This run uses the IHP SG13G2 PDK with a modified .lib file. The gates' delay, capacitance and power values were changed, so the results differ from those of the original IHP SG13G2. The other PDK files (.lef, .gds, wire RC) are unchanged.

### src/rtl/manchester_pkg.sv
`default_nettype none
// ============================================================================
// Module : manchester_pkg
// Brief  : Receiver state encoding, error bit positions and default sync word
// Rev    : 1.0  initial release
// ============================================================================
package manchester_pkg;

    localparam logic [1:0] c_ST_IDLE    = 2'd0;
    localparam logic [1:0] c_ST_MEASURE = 2'd1;
    localparam logic [1:0] c_ST_HUNT    = 2'd2;
    localparam logic [1:0] c_ST_DATA    = 2'd3;

    typedef enum logic [1:0] {
        ST_IDLE    = c_ST_IDLE,
        ST_MEASURE = c_ST_MEASURE,
        ST_HUNT    = c_ST_HUNT,
        ST_DATA    = c_ST_DATA
    } state_e;

    localparam int c_ERR_BAD_PERIOD = 0;
    localparam int c_ERR_NO_SYNC    = 1;
    localparam int c_ERR_OVERFLOW   = 2;

    localparam logic [7:0] c_SYNC_WORD_DEFAULT = 8'hD5;

endpackage
`default_nettype wire

### src/rtl/sync_edge_detect.sv
`default_nettype none
// ============================================================================
// Module : sync_edge_detect
// Brief  : Two-flop synchroniser for the line input plus rising/falling edge
//          compare; an edge is visible to the consumer 3 clocks after the pin
// Rev    : 1.0  initial release
// ============================================================================
module sync_edge_detect (
    input  logic clk,
    input  logic rst_n,
    input  logic din,
    output logic pos_edge,
    output logic neg_edge
);

    logic r_meta_q, r_sync_q, r_prev_q;
    logic w_meta_d, w_sync_d, w_prev_d;

    always_comb begin
        w_meta_d = din;
        w_sync_d = r_meta_q;
        w_prev_d = r_sync_q;
    end

    always_ff @(posedge clk) begin
        if (!rst_n) begin
            r_meta_q <= 1'b0;
            r_sync_q <= 1'b0;
            r_prev_q <= 1'b0;
        end else begin
            r_meta_q <= w_meta_d;
            r_sync_q <= w_sync_d;
            r_prev_q <= w_prev_d;
        end
    end

    assign pos_edge =  r_sync_q & ~r_prev_q;
    assign neg_edge = ~r_sync_q &  r_prev_q;

endmodule
`default_nettype wire

### src/rtl/manchester_frame_rx.sv
`default_nettype none
// ============================================================================
// Module : manchester_frame_rx
// Brief  : Self-clocking Manchester frame receiver: measures the bit period,
//          hunts for the sync word and stores payload bytes in a small buffer
// Rev    : 1.0  initial release
// ============================================================================
module manchester_frame_rx
    import manchester_pkg::*;
#(
    parameter int         CNT_W      = 12,
    parameter int         DEPTH      = 16,
    parameter logic [7:0] SYNC_WORD  = c_SYNC_WORD_DEFAULT,
    parameter int         MIN_PERIOD = 4
) (
    input  logic                     clk,
    input  logic                     rst_n,
    input  logic                     digital_in,
    input  logic [$clog2(DEPTH)-1:0] rd_addr,
    output logic [7:0]               rd_data,
    output logic [$clog2(DEPTH):0]   byte_count,
    output logic                     frame_valid,
    output logic                     busy,
    output logic [CNT_W-1:0]         bit_period,
    output logic [2:0]               err
);

    localparam int              AW      = $clog2(DEPTH);
    localparam logic [AW:0]     c_FULL  = (AW+1)'(DEPTH);
    localparam logic [CNT_W:0]  c_MIN_P = (CNT_W+1)'(MIN_PERIOD);

    logic w_pos_edge, w_neg_edge;

    sync_edge_detect u_sync (
        .clk      (clk),
        .rst_n    (rst_n),
        .din      (digital_in),
        .pos_edge (w_pos_edge),
        .neg_edge (w_neg_edge)
    );

    state_e           r_state_q,    w_state_d;
    logic [CNT_W-1:0] r_cnt_q,      w_cnt_d;
    logic [CNT_W-1:0] r_period_q,   w_period_d;
    logic [7:0]       r_shift_q,    w_shift_d;
    logic [2:0]       r_bit_cnt_q,  w_bit_cnt_d;
    logic [AW:0]      r_byte_cnt_q, w_byte_cnt_d;
    logic             r_valid_q,    w_valid_d;
    logic [2:0]       r_err_q,      w_err_d;
    logic [7:0]       r_rd_data_q,  w_rd_data_d;
    logic [7:0]       r_mem_q [DEPTH];

    logic             w_edge, w_cnt_sat, w_accept, w_eof, w_wr_en;
    logic [CNT_W:0]   w_elapsed, w_quarter, w_win_lo, w_win_hi;
    logic [CNT_W-1:0] w_cnt_run;
    logic [7:0]       w_shift_in;

    // Window math is one bit wider than the counter so P + P/4 cannot wrap.
    always_comb begin
        w_edge     = w_pos_edge | w_neg_edge;
        w_cnt_sat  = &r_cnt_q;
        w_elapsed  = {1'b0, r_cnt_q} + 1'b1;
        w_cnt_run  = w_cnt_sat ? r_cnt_q : w_elapsed[CNT_W-1:0];
        w_quarter  = {3'b000, r_period_q[CNT_W-1:2]};
        w_win_lo   = {1'b0, r_period_q} - w_quarter;
        w_win_hi   = {1'b0, r_period_q} + w_quarter;
        w_accept   = w_edge && (w_elapsed >= w_win_lo) && (w_elapsed <= w_win_hi);
        w_eof      = !w_accept && ((w_elapsed > w_win_hi) || w_cnt_sat);
        w_shift_in = {r_shift_q[6:0], w_pos_edge};
    end

    always_comb begin
        w_state_d    = r_state_q;
        w_cnt_d      = r_cnt_q;
        w_period_d   = r_period_q;
        w_shift_d    = r_shift_q;
        w_bit_cnt_d  = r_bit_cnt_q;
        w_byte_cnt_d = r_byte_cnt_q;
        w_valid_d    = r_valid_q;
        w_err_d      = r_err_q;
        w_wr_en      = 1'b0;
        case (r_state_q)
            ST_IDLE: begin
                if (w_edge) begin
                    w_valid_d    = 1'b0;
                    w_byte_cnt_d = '0;
                    w_err_d      = '0;
                    w_cnt_d      = '0;
                    w_shift_d    = {7'b0, w_pos_edge};
                    w_state_d    = ST_MEASURE;
                end
            end
            ST_MEASURE: begin
                w_cnt_d = w_cnt_run;
                if (w_cnt_sat) begin
                    w_err_d[c_ERR_BAD_PERIOD] = 1'b1;
                    w_state_d                 = ST_IDLE;
                end else if (w_edge) begin
                    w_period_d = w_elapsed[CNT_W-1:0];
                    w_shift_d  = w_shift_in;
                    w_cnt_d    = '0;
                    if (w_elapsed < c_MIN_P) begin
                        w_err_d[c_ERR_BAD_PERIOD] = 1'b1;
                        w_state_d                 = ST_IDLE;
                    end else begin
                        w_state_d = ST_HUNT;
                    end
                end
            end
            ST_HUNT: begin
                w_cnt_d = w_cnt_run;
                if (w_accept) begin
                    w_cnt_d   = '0;
                    w_shift_d = w_shift_in;
                    if (w_shift_in == SYNC_WORD) begin
                        w_bit_cnt_d = '0;
                        w_state_d   = ST_DATA;
                    end
                end else if (w_eof) begin
                    w_err_d[c_ERR_NO_SYNC] = 1'b1;
                    w_state_d              = ST_IDLE;
                end
            end
            ST_DATA: begin
                w_cnt_d = w_cnt_run;
                if (w_accept) begin
                    w_cnt_d     = '0;
                    w_shift_d   = w_shift_in;
                    w_bit_cnt_d = r_bit_cnt_q + 3'd1;
                    if (r_bit_cnt_q == 3'd7) begin
                        if (r_byte_cnt_q == c_FULL) begin
                            w_err_d[c_ERR_OVERFLOW] = 1'b1;
                        end else begin
                            w_wr_en      = 1'b1;
                            w_byte_cnt_d = r_byte_cnt_q + 1'b1;
                        end
                    end
                end else if (w_eof) begin
                    w_valid_d = (r_byte_cnt_q != '0);
                    w_state_d = ST_IDLE;
                end
            end
            default: w_state_d = ST_IDLE;
        endcase
    end

    // Addresses at or beyond the stored byte count read as zero, hiding stale RAM.
    always_comb begin
        w_rd_data_d = ({1'b0, rd_addr} < r_byte_cnt_q) ? r_mem_q[rd_addr] : 8'h00;
    end

    always_ff @(posedge clk) begin
        if (!rst_n) begin
            r_state_q    <= ST_IDLE;
            r_cnt_q      <= '0;
            r_period_q   <= '0;
            r_shift_q    <= '0;
            r_bit_cnt_q  <= '0;
            r_byte_cnt_q <= '0;
            r_valid_q    <= 1'b0;
            r_err_q      <= '0;
            r_rd_data_q  <= '0;
        end else begin
            r_state_q    <= w_state_d;
            r_cnt_q      <= w_cnt_d;
            r_period_q   <= w_period_d;
            r_shift_q    <= w_shift_d;
            r_bit_cnt_q  <= w_bit_cnt_d;
            r_byte_cnt_q <= w_byte_cnt_d;
            r_valid_q    <= w_valid_d;
            r_err_q      <= w_err_d;
            r_rd_data_q  <= w_rd_data_d;
        end
    end

    always_ff @(posedge clk) begin
        if (rst_n && w_wr_en) begin
            r_mem_q[r_byte_cnt_q[AW-1:0]] <= w_shift_in;
        end
    end

    assign rd_data     = r_rd_data_q;
    assign byte_count  = r_byte_cnt_q;
    assign frame_valid = r_valid_q;
    assign busy        = (r_state_q != ST_IDLE);
    assign bit_period  = r_period_q;
    assign err         = r_err_q;

endmodule
`default_nettype wire

### config.mk
export PLATFORM = ihp-sg13g2
export DESIGN_NAME = manchester_frame_rx
export DESIGN_NICKNAME = d
export VERILOG_FILES = /design/src/rtl/manchester_pkg.sv /design/src/rtl/sync_edge_detect.sv /design/src/rtl/manchester_frame_rx.sv
export SDC_FILE = /design/constraint.sdc
export NUM_CORES = 1
export LEC_CHECK = 0
export BUFFER_PORTS_ARGS = -buffer_cell sg13g2_buf_2
export CAP_MARGIN = 20
export CORE_UTILIZATION = 62
export DETAILED_ROUTE_END_ITERATION = 7
export LIB_FILES = /design/modified/sg13g2_stdcell_typ_1p20V_25C.lib
export PLACE_DENSITY = 0.89
export SKIP_CTS_REPAIR_TIMING = 1
export SLEW_MARGIN = 0
export SYNTH_ARGS = -nofsm -noshare
export SYNTH_HDL_FRONTEND = slang
export SYNTH_SLANG_ARGS = --single-unit
### constraint.sdc
create_clock -name clk -period 4.15 [get_ports clk]
set_clock_uncertainty 0.1 [all_clocks]
set_input_delay 0.6225 -clock clk [delete_from_list [all_inputs] [get_ports clk]]
set_output_delay 0.6225 -clock clk [all_outputs]
set_load 0.01 [all_outputs]
### ihp-sg13g2_excerpts/config.mk
# Excerpt of ihp-sg13g2/config.mk
# The design's config.mk overrides what is set with ?=.
export DONT_USE_CELLS += \
sg13g2_lgcp_1 \
sg13g2_sighold \
sg13g2_slgcp_1 \
sg13g2_dfrbp_2
export CORE_MARGIN ?= 17.5
export PLACE_DENSITY ?= 0.65
export MIN_ROUTING_LAYER    ?= Metal2
export MAX_ROUTING_LAYER    ?= Metal5
### ihp-sg13g2_excerpts/tech.lef
# Excerpt of ihp-sg13g2/lef/sg13g2_tech.lef
LAYER Metal1
  TYPE ROUTING ;
  DIRECTION HORIZONTAL ;
  PITCH 0.42 ;
  WIDTH 0.16 ;
END Metal1
LAYER Metal2
  TYPE ROUTING ;
  DIRECTION VERTICAL ;
  PITCH 0.48 ;
  WIDTH 0.20 ;
END Metal2
LAYER Metal3
  TYPE ROUTING ;
  DIRECTION HORIZONTAL ;
  PITCH 0.42 ;
  WIDTH 0.20 ;
END Metal3
LAYER Metal4
  TYPE ROUTING ;
  DIRECTION VERTICAL ;
  PITCH 0.48 ;
  WIDTH 0.20 ;
END Metal4
LAYER Metal5
  TYPE ROUTING ;
  DIRECTION HORIZONTAL ;
  PITCH 0.42 ;
  WIDTH 0.20 ;
END Metal5
# Excerpt of ihp-sg13g2/lef/sg13g2_stdcell.lef
SITE CoreSite
  CLASS CORE ;
  SIZE 0.48 BY 3.78 ;
END CoreSite
### ihp-sg13g2_excerpts/setRC.tcl
# Excerpt of ihp-sg13g2/setRC.tcl
# Resistance in kohm and capacitance in pF, per um of wire. Final timing uses extracted values instead.
set_layer_rc -layer Metal2 -resistance 2.53519E-03 -capacitance 1.69121E-04
set_layer_rc -layer Metal3 -resistance 1.54329E-03 -capacitance 1.82832E-04
set_layer_rc -layer Metal4 -resistance 6.31424E-04 -capacitance 1.66454E-04
set_layer_rc -layer Metal5 -resistance 6.84051E-04 -capacitance 8.57431E-05
set_wire_rc -signal -resistance 2.07259E-03 -capacitance 1.73072E-04
set_wire_rc -clock -resistance 2.48603E-03 -capacitance 1.44812E-04
### ihp-sg13g2_excerpts/modified/cells.lib
/* modified .lib (not the original values) */
/* Excerpt of the modified library that the flow read. Cells: for some kinds of gate, the type with
   the most instances after synthesis of run 1. Some cells of the worst setup path after synthesis
   of run 1 are included. Some of that path's arcs have their delay table, with only the index
   points near the path's slews and loads. Of an arc's conditions, only those that set its delay on
   the path are kept. Further tables are examples, with their first few index points only. Other
   cells, attributes and tables are omitted. */
/* /design/modified/sg13g2_stdcell_typ_1p20V_25C.lib (modified) */
library (sg13g2_stdcell_typ_1p20V_25C) {
  delay_model : table_lookup;
  capacitive_load_unit (1,pf);
  leakage_power_unit : "1pW";
  time_unit : "1ns";
  voltage_unit : "1V";
  input_threshold_pct_fall : 50;
  input_threshold_pct_rise : 50;
  nom_voltage : 1.2;
  output_threshold_pct_fall : 50;
  output_threshold_pct_rise : 50;
  slew_lower_threshold_pct_fall : 20;
  slew_lower_threshold_pct_rise : 20;
  slew_upper_threshold_pct_fall : 80;
  slew_upper_threshold_pct_rise : 80;
  power_lut_template (POWER_7x7ds1) {
    variable_1 : input_transition_time;
    variable_2 : total_output_net_capacitance;
  }
  lu_table_template (TIMING_DELAY_7x7ds1) {
    variable_1 : input_net_transition;
    variable_2 : total_output_net_capacitance;
  }
  power_lut_template (passive_POWER_7x1ds1) {
    variable_1 : input_transition_time;
  }
  cell (sg13g2_a21oi_1) {
    area : 9.072;
    cell_leakage_power : 81.2787;
    pin (Y) {
      direction : "output";
      function : "!((A1*A2)+B1)";
      max_capacitance : 0.3;
    }
    pin (A1) {
      direction : "input";
      capacitance : 0.00244128;
      rise_capacitance : 0.0024186;
      fall_capacitance : 0.00246396;
    }
    pin (A2) {
      direction : "input";
      capacitance : 0.00247009;
      rise_capacitance : 0.00250761;
      fall_capacitance : 0.00243256;
    }
    pin (B1) {
      direction : "input";
      capacitance : 0.00233141;
      rise_capacitance : 0.00238853;
      fall_capacitance : 0.00227431;
    }
  }
  cell (sg13g2_a221oi_1) {
    area : 14.5152;
    pin (Y) {
      direction : "output";
      function : "!((A1*A2)+(B1*B2)+C1)";
      max_capacitance : 0.3;
      timing () {
        related_pin : "C1";
        timing_sense : negative_unate;
        timing_type : combinational;
        when : "(!A1 * !A2 * B1 * !B2)";
        cell_rise (TIMING_DELAY_7x7ds1) {
          index_1 ("0.0186, 0.0966");
          index_2 ("0.001, 0.0234, 0.039");
          values ( \
            "0.0644855, 0.241558, 0.362199", \
            "0.0945874, 0.275791, 0.396959" \
          );
        }
      }
    }
    pin (A1) {
      direction : "input";
      capacitance : 0.00240291;
      rise_capacitance : 0.00238241;
      fall_capacitance : 0.0024234;
    }
    pin (A2) {
      direction : "input";
      capacitance : 0.002432;
      rise_capacitance : 0.00247112;
      fall_capacitance : 0.00239289;
    }
    pin (B1) {
      direction : "input";
      capacitance : 0.00236887;
      rise_capacitance : 0.00236213;
      fall_capacitance : 0.00237561;
    }
    pin (B2) {
      direction : "input";
      capacitance : 0.00244668;
      rise_capacitance : 0.00249905;
      fall_capacitance : 0.00239431;
    }
    pin (C1) {
      direction : "input";
      capacitance : 0.00231328;
      rise_capacitance : 0.00237603;
      fall_capacitance : 0.00225053;
    }
  }
  cell (sg13g2_and2_1) {
    area : 9.072;
    cell_leakage_power : 108.712;
    pin (X) {
      direction : "output";
      function : "(A*B)";
      max_capacitance : 0.3;
    }
    pin (A) {
      direction : "input";
      capacitance : 0.00287309;
      rise_capacitance : 0.00287514;
      fall_capacitance : 0.00287104;
    }
    pin (B) {
      direction : "input";
      capacitance : 0.00286582;
      rise_capacitance : 0.00292613;
      fall_capacitance : 0.0028055;
    }
  }
  cell (sg13g2_and4_1) {
    area : 14.5152;
    pin (X) {
      direction : "output";
      function : "(A*B*C*D)";
      max_capacitance : 0.3;
      timing () {
        related_pin : "D";
        timing_sense : positive_unate;
        timing_type : combinational;
        cell_rise (TIMING_DELAY_7x7ds1) {
          index_1 ("0.174, 0.3294");
          index_2 ("0.001, 0.0234, 0.039");
          values ( \
            "0.240828, 0.3487, 0.406798", \
            "0.281225, 0.392567, 0.451685" \
          );
        }
      }
    }
    pin (A) {
      direction : "input";
      capacitance : 0.00267784;
      rise_capacitance : 0.00266273;
      fall_capacitance : 0.00269295;
    }
    pin (B) {
      direction : "input";
      capacitance : 0.00282024;
      rise_capacitance : 0.00285919;
      fall_capacitance : 0.00278128;
    }
    pin (C) {
      direction : "input";
      capacitance : 0.00281504;
      rise_capacitance : 0.00286452;
      fall_capacitance : 0.00276557;
    }
    pin (D) {
      direction : "input";
      capacitance : 0.00282404;
      rise_capacitance : 0.00288418;
      fall_capacitance : 0.00276389;
    }
  }
  cell (sg13g2_buf_1) {
    area : 7.2576;
    cell_leakage_power : 63.9839;
    pin (X) {
      direction : "output";
      function : "A";
      max_capacitance : 0.3;
    }
    pin (A) {
      direction : "input";
      capacitance : 0.00271607;
      rise_capacitance : 0.00275128;
      fall_capacitance : 0.00268086;
    }
  }
  cell (sg13g2_buf_8) {
    area : 23.5872;
    pin (X) {
      direction : "output";
      function : "A";
      max_capacitance : 2.4;
      timing () {
        related_pin : "A";
        timing_sense : positive_unate;
        timing_type : combinational;
        cell_fall (TIMING_DELAY_7x7ds1) {
          index_1 ("0.0186, 0.0966, 0.174");
          index_2 ("0.001, 0.1872, 0.312");
          values ( \
            "0.0554759, 0.113154, 0.144586", \
            "0.0881742, 0.146917, 0.178402", \
            "0.109945, 0.170592, 0.202089" \
          );
        }
      }
    }
    pin (A) {
      direction : "input";
      capacitance : 0.0102789;
      rise_capacitance : 0.0104506;
      fall_capacitance : 0.0101073;
    }
  }
  cell (sg13g2_dfrbpq_1) {
    area : 48.9888;
    cell_leakage_power : 408.413;
    pin (Q) {
      direction : "output";
      function : "IQ";
      max_capacitance : 0.3;
      timing () {
        related_pin : "CLK";
        timing_sense : non_unate;
        timing_type : rising_edge;
        cell_rise (TIMING_DELAY_7x7ds1) {
          index_1 ("0.0186, 0.0966");
          index_2 ("0.001, 0.0234");
          values ( \
            "0.161001, 0.228203", \
            "0.199699, 0.267493" \
          );
        }
      }
    }
    pin (CLK) {
      direction : "input";
      capacitance : 0.00235423;
      rise_capacitance : 0.00252395;
      fall_capacitance : 0.00215622;
      internal_power () {
        rise_power (passive_POWER_7x1ds1) {
          index_1 ("0.0186, 0.0966");
          values ( \
            "0.0129248, 0.0124728" \
          );
        }
      }
    }
    pin (D) {
      direction : "input";
      capacitance : 0.00120668;
      rise_capacitance : 0.0011981;
      fall_capacitance : 0.00121526;
    }
    pin (RESET_B) {
      direction : "input";
      capacitance : 0.00432366;
      rise_capacitance : 0.0043321;
      fall_capacitance : 0.00431662;
    }
    ff (IQ,IQN) {
      clear : "RESET_B'";
      clocked_on : "CLK";
      next_state : "D";
    }
  }
  cell (sg13g2_inv_1) {
    area : 5.4432;
    cell_leakage_power : 52.9227;
    pin (Y) {
      direction : "output";
      function : "!(A)";
      max_capacitance : 0.3;
      timing () {
        related_pin : "A";
        timing_sense : negative_unate;
        timing_type : combinational;
        cell_rise (TIMING_DELAY_7x7ds1) {
          index_1 ("0.0186, 0.0966");
          index_2 ("0.001, 0.0234");
          values ( \
            "0.0259115, 0.10697", \
            "0.0501901, 0.160498" \
          );
        }
      }
    }
    pin (A) {
      direction : "input";
      capacitance : 0.00318287;
      rise_capacitance : 0.00324031;
      fall_capacitance : 0.00312544;
    }
  }
  cell (sg13g2_mux2_1) {
    area : 18.144;
    cell_leakage_power : 167.511;
    pin (X) {
      direction : "output";
      function : "(!S*A0)+(S*A1)";
      max_capacitance : 0.3;
      timing () {
        related_pin : "A1";
        timing_sense : positive_unate;
        timing_type : combinational;
        cell_fall (TIMING_DELAY_7x7ds1) {
          index_1 ("0.0966, 0.174");
          index_2 ("0.001, 0.0234");
          values ( \
            "0.182719, 0.290301", \
            "0.216833, 0.327432" \
          );
        }
      }
      internal_power () {
        related_pin : "S";
        rise_power (POWER_7x7ds1) {
          index_1 ("0.0186, 0.0966, 0.174");
          index_2 ("0.001, 0.0234");
          values ( \
            "0.00798756, 0.00832249", \
            "0.00790718, 0.00822512", \
            "0.00787972, 0.00813536" \
          );
        }
      }
    }
    pin (A0) {
      direction : "input";
      capacitance : 0.00300299;
      rise_capacitance : 0.00304885;
      fall_capacitance : 0.00295713;
    }
    pin (A1) {
      direction : "input";
      capacitance : 0.00311538;
      rise_capacitance : 0.00316105;
      fall_capacitance : 0.00306971;
    }
    pin (S) {
      direction : "input";
      capacitance : 0.00545433;
      rise_capacitance : 0.00550432;
      fall_capacitance : 0.00540435;
    }
  }
  cell (sg13g2_nand2_1) {
    area : 7.2576;
    cell_leakage_power : 34.1232;
    pin (Y) {
      direction : "output";
      function : "!(A*B)";
      max_capacitance : 0.3;
    }
    pin (A) {
      direction : "input";
      capacitance : 0.00236646;
      rise_capacitance : 0.00240066;
      fall_capacitance : 0.00233226;
    }
    pin (B) {
      direction : "input";
      capacitance : 0.00244206;
      rise_capacitance : 0.00253874;
      fall_capacitance : 0.00234536;
    }
  }
  cell (sg13g2_nand4_1) {
    area : 10.8864;
    pin (Y) {
      direction : "output";
      function : "!(A*B*C*D)";
      max_capacitance : 0.3;
      timing () {
        related_pin : "D";
        timing_sense : negative_unate;
        timing_type : combinational;
        cell_fall (TIMING_DELAY_7x7ds1) {
          index_1 ("0.0966, 0.174");
          index_2 ("0.001, 0.0234");
          values ( \
            "0.141432, 0.37698", \
            "0.16445, 0.407467" \
          );
        }
      }
    }
    pin (A) {
      direction : "input";
      capacitance : 0.00235424;
      rise_capacitance : 0.00238003;
      fall_capacitance : 0.00232846;
    }
    pin (B) {
      direction : "input";
      capacitance : 0.00246848;
      rise_capacitance : 0.00254772;
      fall_capacitance : 0.00238923;
    }
    pin (C) {
      direction : "input";
      capacitance : 0.00248384;
      rise_capacitance : 0.0025735;
      fall_capacitance : 0.00239417;
    }
    pin (D) {
      direction : "input";
      capacitance : 0.00245946;
      rise_capacitance : 0.00255944;
      fall_capacitance : 0.00235948;
    }
  }
  cell (sg13g2_nor2_1) {
    area : 7.2576;
    cell_leakage_power : 34.8279;
    pin (Y) {
      direction : "output";
      function : "!(A+B)";
      max_capacitance : 0.3;
      timing () {
        related_pin : "B";
        timing_sense : negative_unate;
        timing_type : combinational;
        cell_rise (TIMING_DELAY_7x7ds1) {
          index_1 ("0.0186, 0.0966");
          index_2 ("0.001, 0.0234");
          values ( \
            "0.0322538, 0.152774", \
            "0.0530697, 0.184901" \
          );
        }
      }
    }
    pin (A) {
      direction : "input";
      capacitance : 0.00352719;
      rise_capacitance : 0.00349413;
      fall_capacitance : 0.00356025;
    }
    pin (B) {
      direction : "input";
      capacitance : 0.00338611;
      rise_capacitance : 0.00347161;
      fall_capacitance : 0.00330059;
    }
  }
  cell (sg13g2_o21ai_1) {
    area : 9.072;
    cell_leakage_power : 83.5824;
    pin (Y) {
      direction : "output";
      function : "!((A1+A2)*B1)";
      max_capacitance : 0.3;
      timing () {
        related_pin : "A1";
        timing_sense : negative_unate;
        timing_type : combinational;
        cell_rise (TIMING_DELAY_7x7ds1) {
          index_1 ("0.0186, 0.0966");
          index_2 ("0.001, 0.0234");
          values ( \
            "0.0842203, 0.28177", \
            "0.120139, 0.3226" \
          );
        }
      }
      internal_power () {
        related_pin : "B1";
        rise_power (POWER_7x7ds1) {
          index_1 ("0.0186, 0.0966");
          index_2 ("0.001, 0.0234, 0.039");
          values ( \
            "0.00186423, 0.00242956, 0.00242117", \
            "0.00169541, 0.00216974, 0.00221264" \
          );
        }
      }
    }
    pin (A1) {
      direction : "input";
      capacitance : 0.00367499;
      rise_capacitance : 0.00377596;
      fall_capacitance : 0.00357402;
    }
    pin (A2) {
      direction : "input";
      capacitance : 0.00364125;
      rise_capacitance : 0.00384502;
      fall_capacitance : 0.00343749;
    }
    pin (B1) {
      direction : "input";
      capacitance : 0.0034985;
      rise_capacitance : 0.00359659;
      fall_capacitance : 0.00340041;
    }
  }
  cell (sg13g2_or3_1) {
    area : 12.7008;
    cell_leakage_power : 51.2077;
    pin (X) {
      direction : "output";
      function : "(A+B+C)";
      max_capacitance : 0.3;
      timing () {
        related_pin : "A";
        timing_sense : positive_unate;
        timing_type : combinational;
        cell_rise (TIMING_DELAY_7x7ds1) {
          index_1 ("0.0186, 0.0966, 0.174");
          index_2 ("0.001, 0.0234, 0.039");
          values ( \
            "0.0871511, 0.178466, 0.237474", \
            "0.142347, 0.234194, 0.293148", \
            "0.179873, 0.273194, 0.332097" \
          );
        }
      }
    }
    pin (A) {
      direction : "input";
      capacitance : 0.00212727;
      rise_capacitance : 0.00213594;
      fall_capacitance : 0.0021186;
    }
    pin (B) {
      direction : "input";
      capacitance : 0.00207266;
      rise_capacitance : 0.00210279;
      fall_capacitance : 0.00204252;
    }
    pin (C) {
      direction : "input";
      capacitance : 0.00197053;
      rise_capacitance : 0.0020495;
      fall_capacitance : 0.00189156;
    }
  }
  cell (sg13g2_tiehi) {
    area : 7.2576;
    cell_leakage_power : 26.7104;
    pin (L_HI) {
      direction : "output";
      function : "1";
    }
  }
  cell (sg13g2_xnor2_1) {
    area : 14.5152;
    cell_leakage_power : 97.3835;
    pin (Y) {
      direction : "output";
      function : "!(A^B)";
      max_capacitance : 0.3;
    }
    pin (A) {
      direction : "input";
      capacitance : 0.00584666;
      rise_capacitance : 0.00588118;
      fall_capacitance : 0.00581214;
    }
    pin (B) {
      direction : "input";
      capacitance : 0.00529184;
      rise_capacitance : 0.00531399;
      fall_capacitance : 0.00526969;
    }
  }
  cell (sg13g2_xor2_1) {
    area : 14.5152;
    pin (X) {
      direction : "output";
      function : "(A^B)";
      max_capacitance : 0.3;
      timing () {
        related_pin : "B";
        timing_sense : non_unate;
        timing_type : combinational;
        cell_fall (TIMING_DELAY_7x7ds1) {
          index_1 ("0.0186, 0.0966, 0.174");
          index_2 ("0.001, 0.0234");
          values ( \
            "0.0495858, 0.170372", \
            "0.086884, 0.223685", \
            "0.110164, 0.270782" \
          );
        }
      }
    }
    pin (A) {
      direction : "input";
      capacitance : 0.00597508;
      rise_capacitance : 0.0060462;
      fall_capacitance : 0.00590396;
    }
    pin (B) {
      direction : "input";
      capacitance : 0.00534103;
      rise_capacitance : 0.00542544;
      fall_capacitance : 0.00525663;
    }
  }
}
Results with the modified .lib:
== Cells and area after synthesis of run 1, for the excerpt's cell types ==
{| class="wikitable"
|+ Instances and area
! cell !! number !! area of all instances (µm²)
|-
| dfrbpq_1 || 184 || 9013.9
|-
| mux2_1 || 143 || 2594.6
|-
| nor2_1 || 82 || 595.1
|-
| o21ai_1 || 77 || 698.5
|-
| buf_1 || 77 || 558.8
|-
| a21oi_1 || 70 || 635.0
|-
| nand2_1 || 66 || 479.0
|-
| and2_1 || 42 || 381.0
|-
| inv_1 || 29 || 157.9
|-
| a221oi_1 || 22 || 319.3
|-
| xnor2_1 || 22 || 319.3
|-
| nand4_1 || 14 || 152.4
|-
| buf_8 || 12 || 283.0
|-
| or3_1 || 12 || 152.4
|-
| xor2_1 || 7 || 101.6
|-
| and4_1 || 6 || 87.1
|-
| tiehi || 1 || 7.3
|-
| other types (19) || 233 || 3626.5
|-
| total || 1099 || 20163.0
|}

== Worst setup path after synthesis of run 1, arc by arc ==
No wires, ideal clock.

* Kind: reg-to-reg
* Launch clock arrival: 0.0000 ns

{| class="wikitable"
|+ Arcs
! cell !! timing arc !! transitions !! input transition (ns) !! fanout !! output load (pF) !! cell delay (ns)
|-
| dfrbpq_1 || CLK -> Q || rise -> rise || 0.0000 || 6 || 0.0232 || 0.2183
|-
| nand4_1 || D -> Y || rise -> fall || 0.1056 || 1 || 0.0031 || 0.1662
|-
| buf_2 || A -> X || fall -> fall || 0.1004 || 5 || 0.0162 || 0.1050
|-
| nor3_1 || A -> Y || fall -> rise || 0.0351 || 5 || 0.0187 || 0.2181
|-
| and4_1 || D -> X || rise -> rise || 0.2456 || 1 || 0.0028 || 0.2680
|-
| buf_1 || A -> X || rise -> rise || 0.0515 || 6 || 0.0193 || 0.1034
|-
| xor2_1 || B -> X || rise -> fall || 0.0772 || 3 || 0.0090 || 0.1249
|-
| mux2_1 || A1 -> X || fall -> fall || 0.1015 || 1 || 0.0033 || 0.1959
|-
| nor2_1 || B -> Y || fall -> rise || 0.0540 || 2 || 0.0045 || 0.0615
|-
| or3_1 || A -> X || rise -> rise || 0.0566 || 2 || 0.0049 || 0.1301
|-
| nand4_1 || A -> Y || rise -> fall || 0.0505 || 1 || 0.0022 || 0.1014
|-
| a221oi_1 || C1 -> Y || fall -> rise || 0.0900 || 4 || 0.0106 || 0.1693
|-
| nand3_1 || B -> Y || rise -> fall || 0.2120 || 1 || 0.0042 || 0.1640
|-
| buf_4 || A -> X || fall -> fall || 0.1167 || 8 || 0.0418 || 0.1190
|-
| buf_8 || A -> X || fall -> fall || 0.0429 || 10 || 0.0635 || 0.0851
|-
| nor3_2 || A -> Y || fall -> rise || 0.0349 || 1 || 0.0104 || 0.1068
|-
| buf_8 || A -> X || rise -> rise || 0.1152 || 8 || 0.0440 || 0.1028
|-
| mux2_1 || S -> X || rise -> fall || 0.0344 || 1 || 0.0012 || 0.2074
|}

* Arrival: 2.6472 ns
* Required time: 3.9194 ns
* Setup slack: 1.2722 ns

Results with the modified .lib:
==> flow_metrics.py, run 1 <==
metrics = {
    "floorplan": {
        "rows": 47,
        "die_y_um": 215.3,
        "ios": 37,
        "die_w_um": 215.3,
        "core_mm2": 0.03198,
        "initial_core_util_pct": 63.05,
        "dieArea_mm2": 0.04637,
        "taps": 0,
    },
    "power_and_ir_drop": {
        "pwr-share-clk_pct": 32.4,
        "peakVddDrop_uv": 4391,
        "switching_share_pct": 15.73,
        "p_int_mw": 3.692,
        "leakage_nw": 383.3,
        "p_seq_share_pct": 64.5,
        "power_switching_mw": 0.6894,
        "power_density_mw_per_mm2": 190.8,
        "total_power_mw": 4.382,
        "combPwrFrac_pct": 3.1,
    },
    "worst_setup_path": {
        "slowest_stage": "nor3_2",
        "r2r_cells": 16,
        "cpLargestDelayFamily": "simple AND/OR/NAND/NOR gates",
        "cp_common_cell": "buf_1",
        "arrival_ns": 3.98,
        "r2r_slack_ns": 0.27,
        "crit_end": "r_mem_q[15][6]",
        "crit_buf_inv": 4,
        "cp-start-kind": "flip-flop",
        "startpoint": "bit_period[1]",
        "critical_path.endpoint_type": "flip-flop",
        "critPathMaxFanout": 8,
        "critPathKind": "flip-flop to flip-flop",
        "critPathRequiredTime_ns": 4.25,
        "slowest_delay_ns": 0.42,
        "r2r-start": "bit_period[1]",
        "reg2reg_to": "r_mem_q[15][6]",
        "cp_cell_sequence": "buf_1, buf_1, nand2_1, a22oi_1, or3_1, nand3_1, a221oi_1, xnor2_1, and2_1, nor4_1, a221oi_1, nand3_1, buf_1, buf_1, nor3_2, mux2_1",
        "cp.depth": 16,
    },
    "routing": {
        "drc_errors": 0,
        "wl_per_cell_um": 31.56,
        "drtIter0Drc": 896,
        "ant_nets": 0,
        "top_layer": "Metal5",
        "route.metal4.wl_um": 3753,
        "metal3_length_um": 17390,
        "dr_total_vias": 9465,
        "routed_wl_um": 42960,
        "firstDrtPassIters": 4,
        "wl_metal2_um": 21790,
        "vias_per_cell": 6.954,
    },
    "timing": {
        "post-route-period-util_pct": 93.52,
        "max_clock_freq_mhz": 257.7,
        "drv_fanout": 1,
        "fin_crit_ns": 3.881,
        "relSlewSlack_pct": 72.52,
        "setup_viol": 0,
        "timing.hold.ws_ns": 0.1918,
        "rsz0062_at_grt": "no",
        "final_hold_viol_count": 0,
        "worst_slew_pin_slew_ns": 0.6890,
        "slew_viol_final": 0,
        "final.setup.tns_ns": 0,
    },
    "logic_synthesis": {
        "syn_inst": 1099,
        "synth_top_area_share_pct": 44.71,
        "yosysWarningCount": 1,
        "ys_seq_elements": 184,
        "netlist_area_mm2": 0.02016,
        "ys.flop_type": "dfrbpq_1",
        "synth_area_leaders": "dfrbpq_1 (45%), mux2_1 (13%), mux4_1 (7.6%)",
        "synth_top_cell_by_area": "dfrbpq_1",
        "synth-seq-area-share_pct": 44.71,
        "avgSynthCellArea_um2": 18.35,
        "synth_cell_types": 36,
    },
    "cts": {
        "cts_buffers": 49,
        "clock_sinks": 184,
        "cts_max_path_buffers": 3,
        "clk_pin_slew_ns": 0.03,
        "tritoncts": "built",
        "clk_latency_ns": 0.35,
        "root_buffer": "buf_8",
        "htree_levels": 5,
    },
    "global_route": {
        "grt_pass1_wl_um": 65210,
        "antenna_found_initial": 0,
        "grt_max_degree": 17,
        "grt_pass1_vias": 9158,
        "overflow": 0,
        "grt_usage_pct": 12.29,
    },
    "finish": {
        "fin_cells": 1361,
        "area_growth_pct": 13.88,
        "fill_cells": 1331,
        "design_area_mm2": 0.02296,
        "drive_above_1_share_pct": 7.788,
        "fin_nets": 1362,
        "antenna_cells": 0,
    },
    "placement": {
        "dp.cells": 1303,
        "dp_hpwl_um": 29420,
        "dpl-instance-area_mm2": 0.02138,
        "gp_congestion": 0.5277,
        "io_buffers": 36,
    },
    "worst_hold_path": {
        "worstHoldPathType": "flip-flop to flip-flop",
    },
    "job": {
        "cap_violations": 0,
    },
    "run_status": {
        "status": "finished with violations",
        "violations": "fanout limit",
    },
}
-- cells in the final DEF (no fill, tap or decap), types with 42 or more instances in the layout --
cell,n
a21oi_1,70
and2_1,42
buf_1,104
buf_2,42
dfrbpq_1,184
mux2_1,143
nand2_1,66
nor2_1,82
o21ai_1,77
tiehi,184
-- cells in the mapped netlist, types with 2 or more instances --
library cell  number
nand2_1           66
nand4_1           14
a21o_1            15
nor4_1            12
inv_1             29
nor2_1            82
and4_1             6
nor3_1            28
xnor2_1           22
nand3_1           19
or3_1             12
or2_1              9
dfrbpq_1         184
a21oi_1           70
buf_4             10
a221oi_1          22
buf_8             12
nor2b_1           22
nor3_2             9
buf_1             77
mux2_1           143
mux4_1            40
and2_1            42
nor4_2             3
a22oi_1           12
buf_2             16
or4_1              2
nand3b_1           7
xor2_1             7
nand2b_1          20
and3_1             6
o21ai_1           77
-- state kept, by name, indices dropped and copies added (netlist names), 3 cells and up --
name         count
rd_data          8
r_cnt_q         12
bit_period      12
err              3
r_mem_q        128
r_bit_cnt_q      3
byte_count       5
r_shift_q        7
-- per-layer routing --
| layer | vias up | GRT usage, % |
|---|---|---|
| Metal3 | 574 | 17.37 |
| Metal4 | 12 | 1.447 |
| Metal2 | 4463 | 32.02 |
| Metal5 | - | 0 |
| Metal1 | 4416 | - |
-- area by class of cell --
cell class | count | area, um^2 | area share [%]
Inverter | 30 | 165.1 | 0.7191
Sequential cell | 184 | 9014 | 39.26
Tie cell | 184 | 1335 | 5.816
Multi-Input combinational cell | 768 | 9807 | 42.71
Timing Repair Buffer | 138 | 1078 | 4.694
Clock buffer | 57 | 1562 | 6.804
-- per-stage QoR --
| step | worst slack (ns) | utilization [%] |
|---|---|---|
| finish | 0.2691 | 71.80 |
| global route | 0.03565 | 71.80 |
| CTS | 0.2476 | 71.75 |
| detailed placement | 0.3487 | 66.87 |
| global placement | 0.5485 | 66.87 |
| floorplan | 1.272 | - |
-- power by group through the flow --
| stage | registers, mW | clock network, mW | logic, mW |
|---|---|---|---|
| finish | 2.83 | 1.42 | 0.136 |
| global route | 2.83 | 1.50 | 0.147 |
| CTS | 2.83 | 1.42 | 0.127 |
| detailed placement | 2.85 | 0 | 0.126 |
| global placement | 2.85 | 0 | 0.123 |
| floorplan | 2.85 | 0 | 0.104 |
-- how the worst min path moves through the flow --
| stage | slack [ns] | to | cells past startpoint | startpoint |
|---|---|---|---|---|
| 2_1_floorplan | 0.17 | u_sync.r_sync_q | 1 | u_sync.r_meta_q |
| 3_3_place_gp | 0.18 | u_sync.r_sync_q | 1 | u_sync.r_meta_q |
| 3_5_place_dp | 0.19 | u_sync.r_sync_q | 1 | u_sync.r_meta_q |
| 4_1_cts | 0.19 | u_sync.r_sync_q | 1 | u_sync.r_meta_q |
| 5_1_grt | 0.21 | u_sync.r_sync_q | 1 | u_sync.r_meta_q |
| 6_report | 0.19 | u_sync.r_sync_q | 1 | u_sync.r_meta_q |
-- kinds of logic (layout without fill, tap and decap cells) --
kind of cell / count (synthesis) / in the layout / share of synthesized area (%)
AO/OA/AOI/OAI: 196 / 196 / 9.788
XOR/XNOR: 29 / 29 / 2.088
buffers and inverters: 146 / 225 / 6.659
flip-flops: 184 / 184 / 44.71
multiplexers: 183 / 183 / 20.43
other: 1 / 184 / 0.03599
AND/OR/NAND/NOR: 360 / 360 / 16.30
Power figures use the tool's default switching activity.
==> run 2, diff against run 1 <==
Settings changed: CORE_UTILIZATION 62 to 63, CTS_BUF_LIST set to sg13g2_buf_4 sg13g2_buf_8, PLACE_DENSITY 0.89 to 0.9.
Results with the modified .lib:
==> run 2 against run 1 <==
  * The run still ends with fanout limit unresolved
  * Fmax hardly changed
  * Sequential share of layout area is 0.42 points higher
  * Largest cell class unchanged
  * Flip-flop and latch count stayed put
  * Design area is 1.1% lower
  * Via count is 1.5% higher
  * Core utilization is 1.4 points higher
  * Register-to-register slack hardly changed
==> flow_metrics.py, run 2 (synthesized netlist as in run 1, its figures left out) <==
metrics = {
    "cts": {
        "clock_sinks": 184,
        "tritoncts": "built",
        "htree_levels": 5,
        "cts_max_path_buffers": 3,
        "clk_pin_slew_ns": 0.03,
        "root_buffer": "buf_8",
        "clk_latency_ns": 0.30,
        "cts_buffers": 49,
    },
    "floorplan": {
        "dieArea_mm2": 0.04575,
        "rows": 46,
        "taps": 0,
        "initial_core_util_pct": 64.94,
        "core_mm2": 0.03105,
        "die_y_um": 213.9,
        "die_w_um": 213.9,
        "ios": 37,
    },
    "routing": {
        "dr_total_vias": 9605,
        "firstDrtPassIters": 5,
        "routed_wl_um": 44450,
        "vias_per_cell": 6.985,
        "wl_per_cell_um": 32.33,
        "drtIter0Drc": 986,
        "ant_nets": 0,
        "drc_errors": 0,
    },
    "timing": {
        "setup_viol": 0,
        "relSlewSlack_pct": 68.32,
        "max_clock_freq_mhz": 257.7,
        "final_hold_viol_count": 0,
        "timing.hold.ws_ns": 0.1948,
        "post-route-period-util_pct": 93.52,
        "final.setup.tns_ns": 0,
        "worst_slew_pin_slew_ns": 0.7944,
        "slew_viol_final": 0,
        "drv_fanout": 1,
        "fin_crit_ns": 3.881,
        "rsz0062_at_grt": "no",
    },
    "power_and_ir_drop": {
        "peakVddDrop_uv": 7246,
        "leakage_nw": 361.6,
        "power_density_mw_per_mm2": 182.5,
        "total_power_mw": 4.145,
    },
    "global_route": {
        "grt_pass1_wl_um": 66480,
        "overflow": 0,
        "antenna_found_initial": 0,
        "grt_pass1_vias": 9279,
        "grt_usage_pct": 12.51,
        "grt_max_degree": 17,
    },
    "worst_setup_path": {
        "critical_path.endpoint_type": "flip-flop",
        "arrival_ns": 3.93,
        "slowest_stage": "a221oi_1",
        "critPathKind": "flip-flop to flip-flop",
        "cp-start-kind": "flip-flop",
        "cp_common_cell": "o21ai_1",
        "critPathMaxFanout": 8,
        "r2r_slack_ns": 0.27,
        "slowest_delay_ns": 0.45,
        "critPathRequiredTime_ns": 4.20,
        "cp_cell_sequence": "o21ai_1, a221oi_1, and3_1, nor4_1, nor4_1, xnor2_1, o21ai_1, o21ai_1, o21ai_1, nand3_1, buf_1, buf_1, nor3_2, buf_1, mux2_1",
    },
    "finish": {
        "layout_common_cells": "dfrbpq_1 (184), tiehi (184), mux2_1 (143)",
        "antenna_cells": 0,
        "drive_above_1_share_pct": 7.491,
        "fin_cells": 1375,
        "area_growth_pct": 12.67,
        "largest_reg_flops": 128,
        "fin_nets": 1376,
        "design_area_mm2": 0.02272,
    },
    "job": {
        "cap_violations": 0,
    },
    "run_status": {
        "violations": "fanout limit",
        "status": "finished with violations",
    },
    "placement": {
        "dpl-instance-area_mm2": 0.02143,
        "dp_hpwl_um": 29410,
        "dp.cells": 1311,
        "gp_congestion": 0.5307,
        "io_buffers": 36,
    },
    "worst_hold_path": {
        "worstHoldPathType": "flip-flop to flip-flop",
    },
}
[run 2: cell count changes in the layout (fill, tap and decap cells not counted), sizes merged]
cell,previous run,this run
buf,195,201
inv,30,38
[run 2: worst max-delay path: cells and delay by family (launching register included)]
family                    cells  cell delay [ns]
AOI/OAI and AO/OA             5             1.15
and+or+nand+nor               5             0.95
buffers and inverters         3             0.67
muxes                         1             0.34
DFF                           1             0.28
xor gates and xnor gates      1             0.27
[run 2: routing by layer]
layer,part of all wire (%),vias to the layer above,GRT usage [%],wire length [um]
Metal1,-,4439,-,-
Metal2,49,4450,32.20,21990
Metal3,40,680,18.30,17690
Metal4,10,36,1.109,4590
Metal5,0.39,-,0,172
[run 2: layout make-up]
class / instances / area (um^2)
Clock inverter: 8 / 43.55
Clock buffer: 49 / 1156
Tie cell: 184 / 1335
Inverter: 30 / 165.1
Multi-Input combinational cell: 768 / 9800
Fill cell: 1238 / 8330
Sequential cell: 184 / 9014
Timing Repair Buffer: 152 / 1205
[run 2: where the power goes]
part | switching [mW] | total [mW] | internal [mW]
sequential | 0.00388 | 2.83 | 2.82
clock | 0.570 | 1.18 | 0.611
combinational | 0.0848 | 0.140 | 0.0546
total | 0.659 | 4.15 | 3.49
[run 2: per-stage QoR]
step	setup WS, ns	util (%)
4_1_cts	0.2364	72.89
3_3_place_gp	0.4521	69.03
5_1_grt	0.05335	73.17
3_5_place_dp	0.3069	69.03
2_1_floorplan	1.272	-
6_report	0.2691	73.17
[run 2: final timing paths]
kind / from / endpoint / depth (start not counted)
setup / recovery: bit_period[2] / r_mem_q[11][6] / 15
hold / removal: u_sync.r_meta_q / u_sync.r_sync_q / 1
setup reg to reg: bit_period[2] / r_mem_q[11][6] / 15
hold reg to reg: u_sync.r_meta_q / u_sync.r_sync_q / 1
==> run 3, diff against run 2 <==
Settings changed: CELL_PAD_IN_SITES_DETAIL_PLACEMENT set to 0, CELL_PAD_IN_SITES_GLOBAL_PLACEMENT set to 1, CORE_UTILIZATION 63 to 44, PLACE_DENSITY 0.9 to 0.79, TNS_END_PERCENT set to 1.
Results with the modified .lib:
==> run 3 against run 2 <==
  * The flow still finishes with violations (fanout limit)
  * Worst hold slack worse by 0.0019 ns
  * Total power down 1.2%
  * Via count shrank 12%
  * Global-route usage decreased by 4.2 points
  * Clock power down 3%
  * Die area increased by 36%
  * Flip-flop and latch count unchanged
  * Sequential share of layout area rose by 0.092 points
  * Critical path type unchanged
  * Critical endpoint is now r_mem_q[4][0]
==> flow_metrics.py, run 3 (synthesized netlist as in run 1, its figures left out) <==
metrics = {
    "timing": {
        "max_clock_freq_mhz": 267.9,
        "final_hold_viol_count": 0,
        "timing.hold.ws_ns": 0.1930,
        "setup_viol": 0,
        "worst_slew_pin_slew_ns": 0.8572,
        "relSlewSlack_pct": 65.81,
        "slew_viol_final": 0,
        "post-route-period-util_pct": 89.95,
        "rsz0062_at_grt": "no",
        "final.setup.tns_ns": 0,
        "fin_crit_ns": 3.733,
        "drv_fanout": 1,
    },
    "floorplan": {
        "ios": 37,
        "die_w_um": 249.1,
        "initial_core_util_pct": 44.59,
        "die_y_um": 249.1,
        "taps": 0,
        "dieArea_mm2": 0.06204,
        "core_mm2": 0.04521,
        "rows": 56,
    },
    "worst_setup_path": {
        "cp-start-kind": "flip-flop",
        "critical_path.endpoint_type": "flip-flop",
        "r2r_slack_ns": 0.42,
        "critPathRequiredTime_ns": 4.20,
        "r2r-start": "bit_period[1]",
        "cp_common_cell": "buf_1",
        "reg2reg_to": "r_mem_q[4][0]",
        "critPathMaxFanout": 8,
        "slowest_delay_ns": 0.34,
        "cp_cell_sequence": "buf_1, buf_1, xnor2_1, mux2_1, nor4_1, nand2_1, nand3_1, a221oi_1, a221oi_1, o21ai_1, o21ai_1, nand3_1, buf_1, buf_1, nor3_1, buf_1, mux2_1",
        "startpoint": "bit_period[1]",
        "arrival_ns": 3.78,
        "slowest_stage": "mux2_1",
        "r2r_cells": 17,
        "critPathKind": "flip-flop to flip-flop",
    },
    "routing": {
        "firstDrtPassIters": 4,
        "vias_per_cell": 6.162,
        "routed_wl_um": 38250,
        "ant_nets": 0,
        "wl_per_cell_um": 27.90,
        "drtIter0Drc": 394,
        "dr_total_vias": 8448,
        "drc_errors": 0,
    },
    "placement": {
        "gp_congestion": 0.4865,
        "dp.cells": 1311,
        "dpl-instance-area_mm2": 0.02143,
        "dp_hpwl_um": 29480,
        "io_buffers": 36,
    },
    "global_route": {
        "grt_usage_pct": 8.294,
        "grt_pass1_vias": 9144,
        "grt_max_degree": 17,
        "grt_pass1_wl_um": 60540,
        "overflow": 0,
        "antenna_found_initial": 0,
    },
    "finish": {
        "drive_above_1_share_pct": 7.513,
        "fin_nets": 1372,
        "antenna_cells": 0,
        "fill_cells": 2591,
        "fin_cells": 1371,
        "largest_reg_flops": 128,
        "design_area_mm2": 0.02267,
        "layout_common_cells": "dfrbpq_1 (184), tiehi (184), mux2_1 (143)",
        "area_growth_pct": 12.41,
        "final_core_util_pct": 50.13,
    },
    "cts": {
        "root_buffer": "buf_8",
        "clk_pin_slew_ns": 0.02,
        "tritoncts": "built",
        "cts_max_path_buffers": 3,
        "htree_levels": 5,
        "clk_latency_ns": 0.28,
        "clock_sinks": 184,
        "cts_buffers": 49,
    },
    "worst_hold_path": {
        "worstHoldPathType": "flip-flop to flip-flop",
        "holdCritStartpoint": "u_sync.r_meta_q",
        "holdPathEnd": "u_sync.r_sync_q",
        "whs_path_depth": 1,
    },
    "power_and_ir_drop": {
        "power_density_mw_per_mm2": 180.6,
        "leakage_nw": 748.4,
        "peakVddDrop_uv": 3231,
    },
    "run_status": {
        "violations": "fanout limit",
        "status": "finished with violations",
    },
    "job": {
        "cap_violations": 0,
    },
}
run 3: cell count changes in the layout (fill, tap and decap cells not counted):
cell	delta
buf_2	+1
nor3_1	-1
buf_1	-3
nor3_2	+1
buf_8	-2
run 3: where the power goes:
part           switching (mW)  internal [mW]
clock                   0.526          0.610
combinational          0.0763         0.0540
sequential            0.00401           2.82
total                   0.607           3.49
run 3: cell type report:
class	count	area [um^2]	share of cell area (%)
inverter	30	165.1	0.7285
sequential	184	9014	39.77
timing repair buffer	148	1145	5.051
clock inverter	8	43.55	0.1921
tie	184	1335	5.892
multi-input combinational	768	9807	43.27
clock buffer	49	1156	5.099
run 3: critical path: cells and delay by family (launching register included):
kind	cells	cell delay, ns
flops	1	0.30
compound gates	4	0.65
simple gates	5	0.72
mux	2	0.65
xor+xnor	1	0.32
buf+inv	5	0.86
run 3: stage by stage:
step	power, mW	setup slack [ns]
global route	4.198	0.02348
global placement	2.976	0.4261
floorplan	2.949	1.272
CTS	4.107	0.2238
finish	4.094	0.4169
detailed placement	2.976	0.2452
run 3: worst max path at each step:
stage,to,slack [ns],cells after the start
2_1_floorplan,r_mem_q[8][0],1.27,17
3_3_place_gp,r_mem_q[6][7],0.43,17
3_5_place_dp,r_mem_q[6][1],0.25,15
4_1_cts,r_mem_q[6][1],0.22,15
5_1_grt,r_mem_q[5][0],0.02,17
6_report,r_mem_q[4][0],0.42,17
run 3: per-layer routing:
metal,track usage [%],vias up,wire (um)
Metal4,0.2385,0,1055
Metal5,0,-,0
Metal1,-,4436,-
Metal3,14.85,129,18750
Metal2,18.38,3883,18450
